**config.mk**
```make
export PLATFORM = asap7
export DESIGN_NAME = mult_div_unit
export DESIGN_NICKNAME = d
export VERILOG_FILES = /design/src/rtl/mult_div_unit.sv
export SDC_FILE = /design/constraint.sdc
export NUM_CORES = 1
export LEC_CHECK = 0
export BUFFER_PORTS_ARGS = -buffer_cell BUFx2_ASAP7_75t_R
export CORE_MARGIN = 1
export CORE_UTILIZATION = 68
export CORNER = TC
export DETAILED_ROUTE_END_ITERATION = 16
export PLACE_DENSITY = 0.9
export SYNTH_ARGS = -nofsm -noshare
export SYNTH_HDL_FRONTEND = slang
export SYNTH_SLANG_ARGS = --single-unit
```
**constraint.sdc**
```tcl
# times in ps, capacitances in fF
create_clock -name clk -period 1433 [get_ports clk]
set_clock_uncertainty 10 [all_clocks]
set_input_delay 214.95 -clock clk [delete_from_list [all_inputs] [get_ports clk]]
set_output_delay 214.95 -clock clk [all_outputs]
set_load 2 [all_outputs]
```
**src/rtl/mult_div_unit.sv**
```systemverilog
// Iterative MULT/MULTU/DIV/DIVU unit feeding the HI/LO write port.
// One shift-add or restoring shift-subtract step per cycle, then a sign-fix cycle.
module mult_div_unit #(
    parameter int WIDTH = 32
) (
    input  logic             clk,
    input  logic             rst,
    input  logic             start,
    input  logic [1:0]       op,
    input  logic [WIDTH-1:0] srcA,
    input  logic [WIDTH-1:0] srcB,
    output logic             busy,
    output logic             done,
    output logic [WIDTH-1:0] highresult,
    output logic [WIDTH-1:0] lowresult,
    output logic             hilowrite
);

    localparam int CW = $clog2(WIDTH + 1);

    // Handshake: start is only looked at in IDLE; done/hilowrite pulse for the
    // single DONE cycle, and a new start is taken from the following IDLE cycle.
    typedef enum logic [1:0] {
        S_IDLE = 2'd0,
        S_CALC = 2'd1,
        S_SIGN = 2'd2,
        S_DONE = 2'd3
    } state_t;

    state_t state_q, state_d;

    logic [CW-1:0]      cnt_q, cnt_d;
    logic               is_div_q, is_div_d;
    logic               neg_main_q, neg_main_d;
    logic               neg_rem_q, neg_rem_d;
    logic               div_zero_q, div_zero_d;
    logic [WIDTH-1:0]   opnd_q, opnd_d;
    logic [WIDTH-1:0]   a_raw_q, a_raw_d;
    logic [2*WIDTH-1:0] acc_q, acc_d;
    logic [WIDTH-1:0]   hi_q, hi_d;
    logic [WIDTH-1:0]   lo_q, lo_d;

    logic               signed_op;
    logic [WIDTH-1:0]   a_mag;
    logic [WIDTH-1:0]   b_mag;
    logic               last_step;
    logic [WIDTH:0]     mul_sum;
    logic [2*WIDTH-1:0] mul_step;
    logic [WIDTH:0]     div_trial;
    logic [2*WIDTH-1:0] div_step;
    logic [2*WIDTH-1:0] prod_fix;
    logic [WIDTH-1:0]   quo_fix;
    logic [WIDTH-1:0]   rem_fix;

    assign signed_op = ~op[0];
    assign a_mag     = (signed_op && srcA[WIDTH-1]) ? -srcA : srcA;
    assign b_mag     = (signed_op && srcB[WIDTH-1]) ? -srcB : srcB;
    assign last_step = (cnt_q == CW'(WIDTH - 1));

    // Multiply: accumulator is {partial product, remaining multiplier bits}.
    assign mul_sum  = {1'b0, acc_q[2*WIDTH-1:WIDTH]}
                    + (acc_q[0] ? {1'b0, opnd_q} : {(WIDTH + 1){1'b0}});
    assign mul_step = {mul_sum, acc_q[WIDTH-1:1]};

    // Divide: accumulator is {partial remainder, dividend bits / quotient bits}.
    assign div_trial = acc_q[2*WIDTH-1:WIDTH-1] - {1'b0, opnd_q};
    assign div_step  = div_trial[WIDTH] ? {acc_q[2*WIDTH-2:0], 1'b0}
                                        : {div_trial[WIDTH-1:0], acc_q[WIDTH-2:0], 1'b1};

    assign prod_fix = neg_main_q ? -acc_q : acc_q;
    assign quo_fix  = neg_main_q ? -acc_q[WIDTH-1:0] : acc_q[WIDTH-1:0];
    assign rem_fix  = neg_rem_q ? -acc_q[2*WIDTH-1:WIDTH] : acc_q[2*WIDTH-1:WIDTH];

    // State register
    always_ff @(posedge clk) begin
        if (rst) begin
            state_q <= S_IDLE;
        end else begin
            state_q <= state_d;
        end
    end

    // Next-state logic
    always_comb begin
        state_d = state_q;
        case (state_q)
            S_IDLE:  if (start) state_d = S_CALC;
            S_CALC:  if (last_step) state_d = S_SIGN;
            S_SIGN:  state_d = S_DONE;
            S_DONE:  state_d = S_IDLE;
            default: state_d = S_IDLE;
        endcase
    end

    // FSM outputs
    always_comb begin
        busy      = (state_q != S_IDLE);
        done      = (state_q == S_DONE);
        hilowrite = (state_q == S_DONE);
    end

    // Datapath next-state
    always_comb begin
        cnt_d      = cnt_q;
        is_div_d   = is_div_q;
        neg_main_d = neg_main_q;
        neg_rem_d  = neg_rem_q;
        div_zero_d = div_zero_q;
        opnd_d     = opnd_q;
        a_raw_d    = a_raw_q;
        acc_d      = acc_q;
        hi_d       = hi_q;
        lo_d       = lo_q;
        case (state_q)
            S_IDLE: begin
                if (start) begin
                    cnt_d      = '0;
                    is_div_d   = op[1];
                    neg_main_d = signed_op & (srcA[WIDTH-1] ^ srcB[WIDTH-1]);
                    neg_rem_d  = signed_op & op[1] & srcA[WIDTH-1];
                    div_zero_d = op[1] & (srcB == '0);
                    a_raw_d    = srcA;
                    opnd_d     = op[1] ? b_mag : a_mag;
                    acc_d      = {{WIDTH{1'b0}}, (op[1] ? a_mag : b_mag)};
                end
            end
            S_CALC: begin
                cnt_d = cnt_q + CW'(1);
                acc_d = is_div_q ? div_step : mul_step;
            end
            S_SIGN: begin
                if (!is_div_q) begin
                    hi_d = prod_fix[2*WIDTH-1:WIDTH];
                    lo_d = prod_fix[WIDTH-1:0];
                end else if (div_zero_q) begin
                    // No trap on divide by zero: hand back the dividend untouched.
                    hi_d = a_raw_q;
                    lo_d = '1;
                end else begin
                    hi_d = rem_fix;
                    lo_d = quo_fix;
                end
            end
            default: ;
        endcase
    end

    always_ff @(posedge clk) begin
        if (rst) begin
            cnt_q      <= '0;
            is_div_q   <= 1'b0;
            neg_main_q <= 1'b0;
            neg_rem_q  <= 1'b0;
            div_zero_q <= 1'b0;
            opnd_q     <= '0;
            a_raw_q    <= '0;
            acc_q      <= '0;
            hi_q       <= '0;
            lo_q       <= '0;
        end else begin
            cnt_q      <= cnt_d;
            is_div_q   <= is_div_d;
            neg_main_q <= neg_main_d;
            neg_rem_q  <= neg_rem_d;
            div_zero_q <= div_zero_d;
            opnd_q     <= opnd_d;
            a_raw_q    <= a_raw_d;
            acc_q      <= acc_d;
            hi_q       <= hi_d;
            lo_q       <= lo_d;
        end
    end

    assign highresult = hi_q;
    assign lowresult  = lo_q;

endmodule

```
==> flow_summary.ini, run 1 <==
[cts]
clockBufferDepth = 3
clk_latency_ps = 104
postCtsHoldBufs = 0
cts_made_buffers = 26
htree_levels = 1
cts_setup_buffers = 0
clk_pin_slew_ps = 17
ctsResizeCount = 0
clockRootBuffer = BUFx4
cts_tree = done
cts.sinks = 204

[final_layout]
final_nets = 2638
area_growth_pct = 2.21
n_fill_cell = 2186
insertedDiodeCount = 0
final_layout_size_suffix_gt1_share_pct = 41.3
fin_util_pct = 70.8

[power_and_ir_drop]
swShare_pct = 34.3
ir_worst_vdd_v = 0.00116
switchingPower_uw = 197
clkPwrFrac_pct = 25.4
power.density_nw_per_um2 = 1850
combPwrFrac_pct = 38.1
intPower_uw = 377
finalPower_uw = 574
p_seq_share_pct = 36.5
power_leakage_uw = 0.297

[worst_setup_path]
crit_path_start = acc_q[40]
crit_top_cell = AO32x1
cp_data_arrival_time_ps = 712
critical_path.top_delay_family = compound AO/OA/AOI/OAI gates
path_class = flop to flop
reg2reg_depth = 10
slowest_delay_ps = 106
cp_cell_sequence = INVx1, AO22x1, AO32x1, AOI22x1, AO21x1, AO31x2, NAND2x1, OR4x1, AO221x1, AO32x1
r2r_end = acc_q[55]
worstSetupEndpointType = flop
cp_num_buf_inv = 1
path_max_fanout = 23
worstReg2RegStart = acc_q[40]
critPathSlowestCell = DFFHQNx1
required_ps = 1518
rrSetupSlack_ps = 805
critPathLaunchType = flop

[timing]
drv_slew = 0
fin_hold_ws_ps = 48.6
max_freq_mhz = 1590
finalHoldViolCount = 0
fin_crit_sh_pct = 43.8
period_minus_slack_ps = 628
worst_slew_pin_slew_ps = 264
max-slew-margin-rel_pct = 17.5
rsz0062_at_grt = no
fin_setup_tns_ps = 0
setup_violations = 0

[logic_synthesis]
synthArstFlopShare_pct = 0
synth_top_cell_by_area = DFFHQNx1
synth-seq-cells = 204
synth.net_count = 2673
yosysWarningCount = 1
yosys.cell_types.count = 42
ys_seq_area_share_pct = 19.6
syn_inst = 2602
synth_area_leaders = DFFHQNx1, XNOR2x2, OA211x2, AO21x1, NAND2x1
syn_area_per_cell_um2 = 0.117
synth_top_area_share_pct = 19.6
syn-cell-area_um2 = 303
yosys_most_used_dff = DFFHQNx1

[worst_hold_path]
min_from = highresult[15]
hold_path_class = flop to flop
hold_depth = 1
min_to = highresult[15]

[job]
max_cap_violations = 0

[place]
hpwl_um = 5910
place_congestion = 0.649
portBuffers = 135

[drt]
wl_m3_um = 3940
routed_via_density = 9.31
drc_errors = 0
drt-pass1-iter-count = 6
via_count = 25500
ant_nets = 0
drt-m2-wl_um = 2360
drt_iter0_markers = 748
m4WireLength_um = 1300
detail_route.wl_per_cell_um = 2.87
drt_wl_total_um = 7860

[grt]
grt_pass1_wl_um = 11800
grtUsageTotal_pct = 17.0
grt-ovfl-total = 0
grt_max_degree = 66
first_global_vias = 22000

[floorplan]
die_area_um2 = 534
initial_core_util_pct = 69.3
die_h_um = 23.1
core_region_area_um2 = 438
die_w_um = 23.1
ios = 136
num_rows = 77

[run_status]
status = finished clean
## state kept, by name, indices dropped and copies added (netlist names)
| register | cells |
|---|---|
| a_raw_q | 32 |
| acc_q | 64 |
| cnt_q | 6 |
| div_zero_q | 1 |
| highresult | 32 |
| is_div_q | 1 |
| lowresult | 32 |
| neg_main_q | 1 |
| neg_rem_q | 1 |
| opnd_q | 32 |
| state_q | 2 |
## Yosys cell counts, types with 17 or more instances
master    instances
AOI21x1          41
NAND2x1         185
OA21x2          113
OR3x1           125
AND4x1           47
MAJx2            32
OA211x2         188
INVx1           212
AO32x1           42
BUFx2           215
OR4x1            39
AO22x1           17
AND5x1           17
OAI21x1          42
OR2x2            73
XOR2x2           37
AND2x2          138
AOI211x1         21
AO21x1          244
NOR2x1          102
DFFHQNx1        204
AO221x1          52
AND3x1           93
XNOR2x2         241
## worst register-to-register path, stage by stage, from the launching register on
cell	delay (ps)
DFFHQNx1	106
INVx1	71
AO22x1	50
AO32x1	43
AOI22x1	31
AO21x1	30
AO31x2	57
NAND2x1	96
OR4x1	64
AO221x1	31
AO32x1	31
## power groups by stage
stage                     Sequential, µW  Combinational [µW]  Clock [µW]
after floorplan                      197                 206           0
after global placement               214                 211           0
after detailed placement             214                 214           0
after CTS                            209                 215         145
after global routing                 210                 225         151
final                                210                 219         146
## cell usage in the layout (no fill, tap or decap), types with 24 or more instances in the layout
cell      synthesis  routed
OA211x2         188     188
BUFx2           215     147
XNOR2x2         241     241
OA21x2          113     113
NAND2x1         185     185
OR2x2            73      73
OR3x1           125     125
XOR2x2           37      37
AND2x2          138     138
AO32x1           42      42
DFFHQNx1        204     201
AO21x1          244     244
OAI21x1          42      42
MAJx2            32      32
AO221x1          52      52
NOR2x1          102     102
BUFx8             0      24
AND3x1           93      93
OR4x1            39      39
AND4x1           47      47
INVx1           212     210
AOI21x1          41      41
## per-stage QoR
| step | cell area, µm² | setup slack (ps) | cells |
|---|---|---|---|
| final | 310 | 805 | 2739 |
| after global routing | 310 | 797 | 2739 |
| after CTS | 310 | 820 | 2739 |
| after detailed placement | 303 | 755 | 2693 |
| after global placement | 303 | 760 | 2693 |
| after floorplan | 303 | 797 | 2602 |
## metal layers
metal	track usage (%)	share of wire, %
M2	37.8	30
M3	36.2	50
M4	4.67	16
M5	3.47	3.3
M6	0	0.10
M7	0	0
## worst max-delay path by stage
stage           endpoint  cells past startpoint
2_1_floorplan  acc_q[53]                     18
3_3_place_gp   acc_q[26]                     11
3_5_place_dp   acc_q[26]                     11
4_1_cts        acc_q[55]                     10
5_1_grt        acc_q[45]                     10
6_report       acc_q[55]                     10
## area by class of cell
cell class	instances	area (µm²)	share of cell area (%)
Clock buffer	46	6.46	2.08
Inverter	213	9.37	3.02
Multi-Input combinational cell	1967	218	70.5
Sequential cell	204	59.6	19.2
Tap cell	154	4.49	1.45
Timing Repair Buffer	155	11.6	3.74
## cell families after synthesis
logic type | count (synthesis) | synth area share (%)
AO/OA/AOI/OAI | 814 | 30.6
adder cells (fa/ha/maj) | 34 | 1.52
AND/OR/NAND/NOR | 841 | 25.2
buffers and inverters | 431 | 8.34
XOR/XNOR | 278 | 14.7
flip-flops | 204 | 19.6
Note: power is estimated with default switching activity, not from simulation.
==> run 2: changes to the inputs <==
CORE_UTILIZATION = 57   (was 68)
PLACE_DENSITY = 0.8   (was 0.9)
clock period = 520 ps   (was 1433 ps; I/O delays follow)
==> flow_summary.ini, run 2 (synthesis gave the netlist of run 1 again) <==
[timing]
finalHoldViolCount = 0
drv_slew = 0
setup_violations = 0
fin_crit_sh_pct = 99.8
period_minus_slack_ps = 519
worst_slew_pin_slew_ps = 213
max-slew-margin-rel_pct = 33.5
rsz0062_at_grt = no
max_freq_mhz = 1930

[floorplan]
initial_core_util_pct = 57.4
die_w_um = 25.1
die_area_um2 = 628
die_h_um = 25.1
core_region_area_um2 = 528
ios = 136
num_rows = 85

[worst_setup_path]
path_class = flop to flop
path_max_fanout = 57
cp_num_buf_inv = 2
critPathSlowestCell = DFFHQNx3
reg2reg_depth = 11
crit_top_cell = AO21x1
worstSetupEndpointType = flop
required_ps = 587
r2r_end = acc_q[55]
slowest_delay_ps = 85
rrSetupSlack_ps = 0.8
cp_cell_sequence = BUFx10, BUFx6f, AO21x1, AO21x1, OAI22x1, AND3x1, AND3x4, OA21x2, XNOR2x2, AO221x1, AO32x1
critical_path.top_delay_family = compound AO/OA/AOI/OAI gates
cp_data_arrival_time_ps = 586
critPathLaunchType = flop
worstReg2RegStart = acc_q[0]

[worst_hold_path]
min_to = a_raw_q[7]
hold_path_class = input pin to flop
min_from = srcA[7]
hold_depth = 2

[grt]
use_m3_pct = 32.7
use_m2_pct = 34.6
grtUsageTotal_pct = 15.5
grt_pass1_wl_um = 12300
grt_max_degree = 118
first_global_vias = 22300
grt-ovfl-total = 0
busiest_layer = M2
grtUsagem4_pct = 4.18

[power_and_ir_drop]
finalPower_uw = 1630
ir_worst_vdd_v = 0.00289
power_leakage_uw = 0.319
power.density_nw_per_um2 = 5080

[drt]
routed_via_density = 9.02
via_count = 25600
drc_errors = 0
detail_route.wl_per_cell_um = 2.92
drt-pass1-iter-count = 4
drt_iter0_markers = 695
drt_wl_total_um = 8310
ant_nets = 0

[cts]
clk_pin_slew_ps = 17
cts_setup_buffers = 0
cts.sinks = 204
htree_levels = 1
clk_latency_ps = 87
postCtsHoldBufs = 0
ctsResizeCount = 0
clockBufferDepth = 3
cts_tree = done
clockRootBuffer = BUFx8
cts_made_buffers = 14

[job]
max_cap_violations = 0

[place]
hpwl_um = 6330
portBuffers = 135
place_congestion = 0.638

[final_layout]
fin_util_pct = 60.7
final_common_cell = AO21x1
final_cell_mix = AO21x1, XNOR2x2, INVx1, DFFHQNx1, OA211x2
n_fill_cell = 2715
area_growth_pct = 5.75
largest_reg_flops = 64
final_layout_size_suffix_gt1_share_pct = 43.3
regMostFlops = acc_q
final_nets = 2735
insertedDiodeCount = 0

[run_status]
status = finished clean
run 2: final cells by class:
cell class	instances	area (µm²)	area share, %
repair buffers	264	21.9	6.84
inverters	213	9.37	2.92
clock buffers	22	5.83	1.82
clock inverters	2	0.423	0.132
multi-input cells	1967	219	68.2
well taps	170	4.96	1.55
flip-flops and latches	204	59.6	18.6
run 2: power breakdown:
part           leakage [µW]  internal, µW  switching [µW]
clock network       0.00927           238             186
logic                 0.264           329             335
registers            0.0457           504            37.1
total                 0.319          1070             558
run 2: metrics by stage:
| stage | cell area, µm² | setup TNS [ps] | setup WS, ps | hold WS [ps] | cells |
|---|---|---|---|---|---|
| floorplan | 304 | -33.6 | -15.5 | 46.4 | 2602 |
| global placement | 314 | 0 | 10.9 | 48.9 | 2818 |
| detailed placement | 314 | 0 | 6.38 | 48.1 | 2818 |
| CTS | 321 | 0 | 30.1 | 16.2 | 2842 |
| global route | 321 | 0 | 3.99 | 15.7 | 2842 |
| finish | 321 | 0 | 0.791 | 18.4 | 2842 |
run 2: worst max-delay path by stage:
stage	startpoint	to	slack, ps	depth (start not counted)
5_1_grt	acc_q[0]	acc_q[55]	4	11
6_report	acc_q[0]	acc_q[55]	0.8	11
2_1_floorplan	acc_q[0]	acc_q[55]	-16	18
4_1_cts	acc_q[46]	acc_q[38]	30	11
3_3_place_gp	srcA[4]	acc_q[17]	11	11
3_5_place_dp	srcA[4]	acc_q[27]	6	11
run 2: worst register-to-register path, delay by kind of cell, from the launching register on:
family                 cells  stage delay (ps)
AND/OR/NAND/NOR            2               65
XOR/XNOR                   1               35
buffers and inverters      2              140
flip-flops                 1               85
AO/OA/AOI/OAI              6              177
run 2: routing by layer:
layer  wire length (µm)  vias up
M5                  302        6
M4                 1190      217
M2                 2680    13900
M1                    -     9326
M6                    4        0
M7                    0        -
M3                 4130     2180
==> run 3: changes to the inputs <==
ABC_AREA = 1   (was unset)
CELL_PAD_IN_SITES_DETAIL_PLACEMENT = 0   (was unset)
CELL_PAD_IN_SITES_GLOBAL_PLACEMENT = 1   (was unset)
CORE_UTILIZATION = 44   (was 57)
PLACE_DENSITY = unset   (was 0.8)
PLACE_DENSITY_LB_ADDON = 0.1   (was unset)
==> flow_summary.ini, run 3 <==
[timing]
fin_setup_tns_ps = 0
worst_slew_pin_slew_ps = 273
drv_slew = 0
max_freq_mhz = 2050
period_minus_slack_ps = 487
setup_violations = 0
fin_crit_sh_pct = 93.7
rsz0062_at_grt = no
max-slew-margin-rel_pct = 14.8
finalHoldViolCount = 0

[worst_setup_path]
reg2reg_depth = 13
critPathCapture = acc_q[54]
slowest_delay_ps = 97
cp_data_arrival_time_ps = 543
crit_path_start = acc_q[32]
critPathSlowestCell = DFFHQNx1
rrSetupSlack_ps = 33
worstReg2RegStart = acc_q[32]
required_ps = 576
cp_num_buf_inv = 1
worstSetupEndpointType = flop
path_depth = 13
path_class = flop to flop
path_max_fanout = 17
crit_top_cell = AOI21x1
critical_path.top_delay_family = simple AND/OR/NAND/NOR gates
r2r_end = acc_q[54]
cp_cell_sequence = FAx1, NAND2x1, AOI21x1, NAND2x1, AOI21x1, OAI21x1, NAND3x1, NAND2x2, BUFx3, NAND2x1, AOI21x1, OAI21x1, AOI21x1
critPathLaunchType = flop

[drt]
detail_route.wl_per_cell_um = 3.11
drt_iter0_markers = 352
via_count = 26800
ant_nets = 0
drt_wl_total_um = 10300
drc_errors = 0
routed_via_density = 8.08
drt-pass1-iter-count = 4

[logic_synthesis]
synthArstFlopShare_pct = 0
synth_top_cell_by_area = DFFHQNx1
syn-cell-area_um2 = 328
synth_top_area_share_pct = 18.1
synth.net_count = 3098
syn_inst = 3027
yosys.cell_types.count = 40
yosys_most_used_dff = DFFHQNx1
yosysWarningCount = 1
synth-seq-cells = 204
ys_seq_area_share_pct = 18.1
synthTopCellsByCount = INVx1, AO21x1, AOI21x1, NAND2x1, NOR2x1
syn_area_per_cell_um2 = 0.108
yosysMostFrequentCell = INVx1
synth_area_leaders = DFFHQNx1, AOI21x1, OAI21x1, AO21x1, NAND2x1

[worst_hold_path]
hold_path_class = input pin to flop
min_from = srcA[24]

[final_layout]
final_common_cell = INVx1
largest_reg_flops = 64
insertedDiodeCount = 0
layoutNonFillerInstCount = 3319
area_growth_pct = 4.48
regMostFlops = acc_q
final_layout_size_suffix_gt1_share_pct = 25.8
final_nets = 3130
fin_util_pct = 46.6
final_cell_mix = INVx1, AO21x1, AOI21x1, NAND2x1, NOR2x1

[place]
hpwl_um = 8320
place_congestion = 0.640
portBuffers = 135
place_inst = 3292

[floorplan]
initial_core_util_pct = 44.6
core_region_area_um2 = 736
die_w_um = 29.3
die_h_um = 29.3
num_rows = 100
ios = 136
die_area_um2 = 860

[grt]
grt_pass1_wl_um = 14700
grtUsageTotal_pct = 14.0
grt-ovfl-total = 0
grt_max_degree = 89
first_global_vias = 23500

[power_and_ir_drop]
ir_worst_vdd_v = 0.00229
power.density_nw_per_um2 = 4820
power_leakage_uw = 0.327

[cts]
cts_tree = done
clk_latency_ps = 91
cts_setup_buffers = 0
cts.sinks = 204
htree_levels = 1
clockBufferDepth = 3
postCtsHoldBufs = 0
ctsResizeCount = 0
clk_pin_slew_ps = 17
cts_made_buffers = 15
clockRootBuffer = BUFx8

[run_status]
status = finished clean

[job]
max_cap_violations = 0
[run 3: changes by cell type in the layout (fill, tap and decap cells not counted), sizes merged, moves of 129 or more]
| cell | delta |
|---|---|
| XNOR2 | -190 |
| INV | +198 |
| NAND2 | +129 |
| OAI21 | +205 |
| NOR2 | +185 |
| OA211 | -170 |
| AOI21 | +255 |
[run 3: worst min path at each step]
stage | endpoint | slack (ps) | cells past startpoint
after global routing | a_raw_q[24] | 5 | 2
final | a_raw_q[24] | 9 | 2
after detailed placement | a_raw_q[27] | 43 | 1
after global placement | a_raw_q[27] | 42 | 1
after floorplan | a_raw_q[11] | 40 | 1
after CTS | a_raw_q[24] | 4 | 2
[run 3: routing by layer]
| metal | GRT usage, % | vias up | wire, µm |
|---|---|---|---|
| M1 | - | 9982 | - |
| M4 | 4.09 | 171 | 1070 |
| M2 | 34.7 | 15000 | 4210 |
| M3 | 27.4 | 1682 | 4830 |
| M5 | 1.82 | 2 | 205 |
| M6 | 0 | 0 | 1 |
| M7 | 0 | - | 0 |
[run 3: kinds of logic (layout without fill, tap and decap cells)]
family / after synthesis / in the layout / share of synthesized area [%]
flip-flops: 204 / 204 / 18.1
buffers and inverters: 591 / 632 / 10.2
XOR/XNOR: 176 / 176 / 8.62
AO/OA/AOI/OAI: 1105 / 1105 / 36.3
AND/OR/NAND/NOR: 948 / 948 / 26.6
adder cells (fa/ha/maj): 3 / 3 / 0.164
[run 3: metrics by stage]
stage	worst slack, ps	hold WS [ps]	area, µm²	power (µW)
after floorplan	115	40.4	328	1140
after global placement	64.8	42.2	337	1240
after detailed placement	59.0	42.7	337	1250
after CTS	41.6	3.53	343	1650
after global routing	21.2	5.10	343	1690
final	32.5	8.99	343	1650
[run 3: layout make-up]
| cell class | count | area (µm²) |
|---|---|---|
| fillers | 4095 | 393 |
| multi-input cells | 2232 | 235 |
| flip-flops and latches | 204 | 59.5 |
| inverters | 409 | 18.4 |
| repair buffers | 197 | 16.5 |
| well taps | 251 | 7.32 |
| clock buffers | 22 | 5.32 |
| clock inverters | 4 | 0.758 |
[run 3: power by group]
part | switching, µW | internal [µW] | leakage, µW
registers | 45.8 | 497 | 0.0455
clock network | 196 | 216 | 0.00879
logic | 419 | 278 | 0.273
total | 662 | 991 | 0.327
